## config.mk

```make
export PLATFORM = asap7
export DESIGN_NAME = sar_bit_sequencer
export DESIGN_NICKNAME = d
export VERILOG_FILES = /design/src/rtl/sar_pkg.sv /design/src/rtl/sar_bit_sequencer.sv
export SDC_FILE = /design/constraint.sdc
export NUM_CORES = 1
export LEC_CHECK = 0
export BUFFER_PORTS_ARGS = -buffer_cell BUFx2_ASAP7_75t_R
export CORE_UTILIZATION = 55
export CORNER = TC
export DETAILED_ROUTE_END_ITERATION = 10
export PLACE_DENSITY = 0.81
export SYNTH_ARGS = -nofsm -noshare
export SYNTH_HDL_FRONTEND = slang
export SYNTH_SLANG_ARGS = --single-unit
export TNS_END_PERCENT = 100
```

## constraint.sdc

```tcl
# times in ps, capacitances in fF
create_clock -name clk -period 229 [get_ports clk]
set_input_delay 34.35 -clock clk [delete_from_list [all_inputs] [get_ports clk]]
set_output_delay 34.35 -clock clk [all_outputs]
set_load 1 [all_outputs]
```

## src/rtl/sar_pkg.sv

```systemverilog
// Shared types and helpers for the successive-approximation bit sequencer.
package sar_pkg;

  typedef enum logic {
    IDLE,
    CONVERT
  } sar_state_t;

  // One-hot pattern with only bit (nbits-1) set; callers narrow to their width.
  function automatic logic [15:0] msb_onehot(input int unsigned nbits);
    msb_onehot = 16'h0001 << (nbits - 1);
  endfunction

endpackage

```

## src/rtl/sar_bit_sequencer.sv

```systemverilog
// Successive-approximation sequencer: walks a one-hot pointer MSB->LSB,
// waits SETTLE_CYCLES per bit, latches the comparator and drives the DAC trial code.
module sar_bit_sequencer
  import sar_pkg::*;
#(
  parameter  int unsigned NBITS         = 10,
  parameter  int unsigned SETTLE_CYCLES = 1,
  localparam int unsigned CNT_W         = $clog2(SETTLE_CYCLES + 1)
) (
  input  logic             clk,
  input  logic             rst,
  input  logic             start,
  input  logic             abort,
  input  logic             cmp_in,
  output logic [NBITS-1:0] bitctrl,
  output logic [NBITS-1:0] trial,
  output logic             busy,
  output logic             done,
  output logic [NBITS-1:0] result
);

  localparam logic [NBITS-1:0] MSB_ONEHOT = NBITS'(msb_onehot(NBITS));
  localparam logic [CNT_W-1:0] CNT_LAST   = CNT_W'(SETTLE_CYCLES - 1);

  sar_state_t       r_state,   w_state_nxt;
  logic [NBITS-1:0] r_bitctrl, w_bitctrl_nxt;
  logic [NBITS-1:0] r_work,    w_work_nxt;
  logic [NBITS-1:0] r_result,  w_result_nxt;
  logic [CNT_W-1:0] r_cnt,     w_cnt_nxt;
  logic             r_busy,    w_busy_nxt;
  logic             r_done,    w_done_nxt;
  logic [NBITS-1:0] w_decided;

  // Working code with the bit under test replaced by the comparator decision.
  assign w_decided = (r_work & ~r_bitctrl) | (cmp_in ? r_bitctrl : '0);

  always_ff @(posedge clk or posedge rst) begin
    if (rst) begin
      r_state <= IDLE;
    end else begin
      r_state <= w_state_nxt;
    end
  end

  always_ff @(posedge clk or posedge rst) begin
    if (rst) begin
      r_bitctrl <= '0;
      r_work    <= '0;
      r_result  <= '0;
      r_cnt     <= '0;
      r_busy    <= 1'b0;
      r_done    <= 1'b0;
    end else begin
      r_bitctrl <= w_bitctrl_nxt;
      r_work    <= w_work_nxt;
      r_result  <= w_result_nxt;
      r_cnt     <= w_cnt_nxt;
      r_busy    <= w_busy_nxt;
      r_done    <= w_done_nxt;
    end
  end

  always_comb begin
    w_state_nxt   = r_state;
    w_bitctrl_nxt = r_bitctrl;
    w_work_nxt    = r_work;
    w_result_nxt  = r_result;
    w_cnt_nxt     = r_cnt;
    w_busy_nxt    = r_busy;
    w_done_nxt    = 1'b0;
    unique case (r_state)
      IDLE: begin
        if (start) begin
          w_state_nxt   = CONVERT;
          w_bitctrl_nxt = MSB_ONEHOT;
          w_work_nxt    = '0;
          w_cnt_nxt     = '0;
          w_busy_nxt    = 1'b1;
        end
      end
      CONVERT: begin
        // Abort outranks a decision that would fall on the same edge.
        if (abort) begin
          w_state_nxt   = IDLE;
          w_bitctrl_nxt = '0;
          w_cnt_nxt     = '0;
          w_busy_nxt    = 1'b0;
        end else if (r_cnt == CNT_LAST) begin
          w_work_nxt    = w_decided;
          w_cnt_nxt     = '0;
          w_bitctrl_nxt = r_bitctrl >> 1;
          if (r_bitctrl[0]) begin
            w_result_nxt = w_decided;
            w_done_nxt   = 1'b1;
            w_busy_nxt   = 1'b0;
            w_state_nxt  = IDLE;
          end
        end else begin
          w_cnt_nxt = r_cnt + CNT_W'(1);
        end
      end
      default: begin
        w_state_nxt   = IDLE;
        w_bitctrl_nxt = '0;
        w_busy_nxt    = 1'b0;
      end
    endcase
  end

  assign bitctrl = r_bitctrl;
  assign trial   = r_work | r_bitctrl;
  assign busy    = r_busy;
  assign done    = r_done;
  assign result  = r_result;

endmodule
```

==> results of run 1 <==
==> worst reg2reg max path, stage by stage, from the launching register on <==
cell and delay (ps):
DFFASRHQNx1 70, BUFx3 34, INVx1 18, AND2x2 34, AO32x1 33
==> logic make-up (layout without fill, tap and decap cells) <==
kind of cell | Yosys count | in the layout | synth area share (%)
other cells | 1 | 33 | 0.190
compound gates | 40 | 40 | 18.7
buf+inv | 43 | 95 | 9.63
simple gates | 45 | 45 | 17.2
flops | 33 | 33 | 54.3
==> power breakdown <==
| group | leakage (uW) | switching [uW] | internal, uW |
|---|---|---|---|
| Clock | 0.000648 | 53.8 | 41.0 |
| Combinational | 0.0165 | 39.6 | 31.4 |
| Sequential | 0.00503 | 8.49 | 126 |
| Total | 0.0222 | 102 | 199 |
==> per-layer routing <==
metal,GRT usage (%),part of all wire [%],vias to the layer above
M4,4.02,12,24
M5,3.21,4.5,0
M2,16.4,33,955
M1,-,-,649
M6,0,0,0
M3,17.6,51,125
M7,0,0,-
==> repair_timing <==
item | in CTS | in global routing
setup buffers | 0 | 10
endpoints found under the hold margin | 0 | 0
setup endpoints to repair | 0 | 6
gates resized for setup | 0 | 0
==> state kept, by name (all words and copies together), names as in the netlist <==
| signal | flops |
|---|---|
| bitctrl | 10 |
| r_work | 10 |
| result | 10 |
| busy | 1 |
| done | 1 |
| r_state | 1 |
==> cells in the mapped netlist <==
cell type / number
AND2x2: 1
BUFx6f: 1
BUFx2: 3
AO22x1: 1
AO32x1: 10
OR3x2: 1
NOR2x1: 10
TIEHIx1: 1
OA21x2: 10
AOI22x1: 1
OAI21x1: 9
INVx2: 1
BUFx3: 3
AO21x1: 9
NAND2x1: 13
INVx1: 35
DFFASRHQNx1: 33
OR3x1: 11
OR2x2: 9
==> metrics by stage <==
stage,hold slack [ps],setup slack [ps],instance area (um2)
final,5.26,4.96,29.8
after global routing,2.40,-0.187,29.8
after CTS,4.32,3.14,28.9
after detailed placement,61.0,27.0,28.3
after global placement,60.6,34.1,28.3
after floorplan,42.0,38.6,24.4
==> path summary, 6_finish.rpt <==
kind	from	to	slack [ps]	cells after the start
hold / removal	start	bitctrl[9]	5	2
min in group asynchronous	rst	result[1]	14	3
max in group asynchronous	rst	result[2]	183	3
setup / recovery	bitctrl[0]	bitctrl[0]	5	3
setup reg to reg	r_state	r_work[0]	24	4
hold reg to reg	busy	busy	60	1
==> layout make-up <==
| cell class | instances | area [um2] |
|---|---|---|
| sequential | 33 | 12.5 |
| fill | 221 | 10.1 |
| clock buffer | 7 | 0.612 |
| tie | 33 | 1.44 |
| timing repair buffer | 52 | 4.02 |
| inverter | 36 | 1.59 |
| tap | 46 | 1.34 |
| multi-input combinational | 85 | 8.25 |
==> flow_metrics.tcl, run 1 <==
set metrics [dict create \
    core-area_um2 39.9 \
    power_uw 300 \
    hold_viol_final 0 \
    clock_tree.buffer_depth 2 \
    synth.distinct_cells 19 \
    finalSetupViolations 0 \
    finalWirelength_um 463 \
    ys_seq_elements 33 \
    die_area_um2 71.7 \
    dieWidth_um 8.47 \
    drt_pass1_iterations 3 \
    yosys_warnings 1 \
    crit_slowest_cell "DFFASRHQNx1" \
    required_ps 195 \
    cp-start-kind "flip-flop" \
    relSlewSlack_pct 66.9 \
    antenna_left 0 \
    cts.sinks 33 \
    dp_hpwl_um 334 \
    crit_type "reg2out" \
    dr_wl_m4_um 56 \
    drc_errors 0 \
    area_growth_pct 29.3 \
    grt_pass1_vias 1589 \
    final_core_util_pct 74.6 \
    cts_tree "done" \
    fp.dieH_um 8.47 \
    grt_start_max_net_pins 34 \
    powerDensity_nw_per_um2 10100 \
    start_util_pct 57.7 \
    postSynthAreaPerCell_um2 0.142 \
    boundaryPins 37 \
    ctsHtreeMaxLevel 2 \
    hold_class "in2reg" \
    finalCriticalPeriod_ps 224 \
    grt.total_usage_pct 8.40 \
    rows 23 \
    wl_per_cell_um 1.59 \
    synth_area_um2 23.0 \
    cp_top_family "flip-flops" \
    gp_congestion 0.493 \
    clock-root-buffer "BUFx2" \
    end_kind "output port" \
    clk_latency_ps 51 \
    via_per_inst 6.00 \
    synth_area_leader_cell "DFFASRHQNx1" \
    drive_above_1_share_pct 32.9 \
    netlist_top_cells_area "DFFASRHQNx1 (54%), INVx1 (6.6%), AO32x1 (5.1%)" \
    fin_skew_ps 3.84 \
    worstPathArrival_ps 190 \
    ctsHoldBuffers 0 \
    run_status "complete, no violations" \
    portBuffers 36 \
    crit_fanout 4 \
    ys_seq_area_share_pct 54.3 \
    clk_pin_slew_ps 29 \
    diodes 0 \
    max_freq_mhz 4460 \
    gr-total-overflow 0 \
    layout_common_cells "BUFx2 (42), INVx1 (35), DFFASRHQNx1 (33), TIEHIx1 (33), BUFx3 (16)" \
    cp.buffers_inverters 3 \
    dr_total_vias 1753 \
    final_nets 251 \
    drt_iter0_markers 24 \
    wl_m3_um 234 \
    cp_slowest_stage_delay_ps 70 \
    stdcell_count 292 \
    tightest_slew_ps 106 \
    post-route-period-util_pct 97.8 \
    path_cells "BUFx3 > INVx1 > BUFx2" \
    grt_pass1_wl_um 727 \
    layout_commonest_cell "BUFx2" \
    irDropWorstVdd_uv 3370 \
    fin_tns_setup_ps 0 \
    leakagePower_uw 0.0222 \
    cap_violations 0 \
    slew_viol_final 0 \
    synth.top_cell.area_share_pct 54.3 \
    cts_buffers 5 \
    synthCells 162 \
    dp.cells 275 \
    m2_length_um 151 \
]
Note: power is estimated with default switching activity, not from simulation.
==> run 2: changes to the inputs <==
- CORE_UTILIZATION: 55 -> 49
- PLACE_DENSITY: 0.81 -> 0.76
- clock period: 229 -> 200 ps (I/O delays scaled with it)
==> run 2 against run 1 <==
- the run now ends with setup timing unresolved
- routed wire length is 1.1% lower
- sequential power is 13% higher
- final cell count is 5.5% higher
- register-to-register slack worse by 24 ps
- total power is 27% higher
- sequential share of layout area is 2.6 points lower
- critical path depth stayed put
- count of clock-buffer cells in the layout stayed put
- largest power group unchanged
==> flow_metrics.tcl, run 2 (same netlist as run 1, synthesis figures left out) <==
set metrics [dict create \
    gr-total-overflow 0 \
    clk_latency_ps 52 \
    finalWirelength_um 458 \
    drt_iter0_markers 12 \
    grt_pass1_vias 1650 \
    finalSetupViolations 9 \
    cts_tree "done" \
    rr_startpoint "bitctrl[0]" \
    worst_slack_ps -11.2 \
    fin_tns_setup_ps -36.5 \
    layout_common_cells "BUFx3 (38), DFFASRHQNx1 (33), TIEHIx1 (33)" \
    drive_above_1_share_pct 38.0 \
    end_kind "output port" \
    leakagePower_uw 0.0267 \
    post-route-period-util_pct 106 \
    diodes 0 \
    drt_pass1_iterations 2 \
    swShare_pct 33.1 \
    clk_pin_slew_ps 35 \
    share_comb_of_total_power_pct 23.3 \
    cts.sinks 33 \
    rsz0062_at_grt "yes" \
    relSlewSlack_pct 66.7 \
    start_util_pct 50.1 \
    antenna_left 0 \
    grt.total_usage_pct 7.51 \
    hold_class "in2async" \
    violations "setup timing" \
    cts_buffers 5 \
    required_ps 170 \
    portBuffers 36 \
    ctsHtreeMaxLevel 2 \
    rows 25 \
    switchingPower_uw 126 \
    cp-start-kind "flip-flop" \
    crit_fanout 4 \
    powerDensity_nw_per_um2 12000 \
    clock_tree.buffer_depth 2 \
    final_nets 262 \
    irDropWorstVdd_uv 2590 \
    run_status "finished with violations" \
    area_growth_pct 37.9 \
    p_clk_share_pct 36.6 \
    reg2regPathDepth 5 \
    seq_power_share_pct 40.1 \
    tightest_slew_ps 107 \
    finalCriticalPeriod_ps 211 \
    fp.dieH_um 8.85 \
    internal_power_uw 255 \
    wl_per_cell_um 1.49 \
    grt_pass1_wl_um 733 \
    gp_congestion 0.504 \
    boundaryPins 37 \
    layout_commonest_cell "BUFx3" \
    reg2reg_slack_ps -0.9 \
    clock-root-buffer "BUFx2" \
    max_freq_mhz 4740 \
    drc_errors 0 \
    slew_viol_final 0 \
    endpoint "trial[0]" \
    crit_type "reg2out" \
    dieWidth_um 8.85 \
    core-area_um2 45.9 \
    timing.rr.end "result[9]" \
    fillers 271 \
    dp_hpwl_um 318 \
    critical_path.startpoint "bitctrl[0]" \
    dr_total_vias 1763 \
    via_per_inst 5.72 \
    hold_viol_final 0 \
    cap_violations 0 \
    pre_cts_ws_ps 0.995 \
    fin_skew_ps 4.72 \
    worstPathArrival_ps 181 \
    die_area_um2 78.4 \
    grt_start_max_net_pins 34 \
]
## run 2: per-layer routing
| metal | wire length [um] | up-vias | GRT usage, % |
|---|---|---|---|
| M1 | - | 672 | - |
| M2 | 150 | 946 | 14.6 |
| M3 | 238 | 119 | 16.1 |
| M4 | 50 | 26 | 2.61 |
| M5 | 19 | 0 | 3.13 |
| M6 | 0 | 0 | 0 |
| M7 | 0 | - | 0 |
## run 2: cell type report
class	instances	area [um2]	share of cell area, %
timing repair buffer	63	5.44	17.1
tie	33	1.44	4.55
tap	50	1.46	4.59
sequential	33	12.5	39.4
clock inverter	1	0.0875	0.275
inverter	36	1.68	5.28
clock buffer	7	0.773	2.43
multi-input combinational	85	8.37	26.4
## run 2: through the flow
stage / instance area, um2 / hold slack, ps / util (%) / total power [uW] / instances
after floorplan: 24.4 / 37.6 / - / 211 / 194
after global placement: 28.6 / 60.9 / 62.3 / 237 / 281
after detailed placement: 28.6 / 60.4 / 62.3 / 238 / 281
after CTS: 31.2 / 8.40 / 67.9 / 379 / 305
after global routing: 31.8 / 9.41 / 69.1 / 394 / 308
final: 31.8 / 8.66 / 69.1 / 381 / 308
## run 2: worst max-delay path, stage by stage (launching register included)
cell and delay (ps):
DFFASRHQNx1 67, BUFx3 29, NAND2x1 14, BUFx3 20
## run 2: worst min path at each step
stage,slack (ps),end
floorplan,38,busy
global placement,61,busy
detailed placement,60,busy
CTS,8,done
global route,9,done
finish,9,result[5]
## run 2: power groups by stage
| stage | logic, uW | clock network, uW | registers (uW) |
|---|---|---|---|
| 3_3_place_gp | 77.9 | 0 | 159 |
| 4_1_cts | 86.4 | 140 | 153 |
| 5_1_grt | 93.6 | 146 | 154 |
| 2_1_floorplan | 52.9 | 0 | 158 |
| 3_5_place_dp | 78.6 | 0 | 159 |
| 6_report | 88.8 | 140 | 153 |
## run 2: timing repair
item                                   CTS  global route
endpoints found under the hold margin    2             0
pin swaps                                6             1
gates resized for setup                 16            13
gates cloned                             0             1
setup endpoints to repair               24            31
setup buffers                           15             2
hold buffers                             1             0
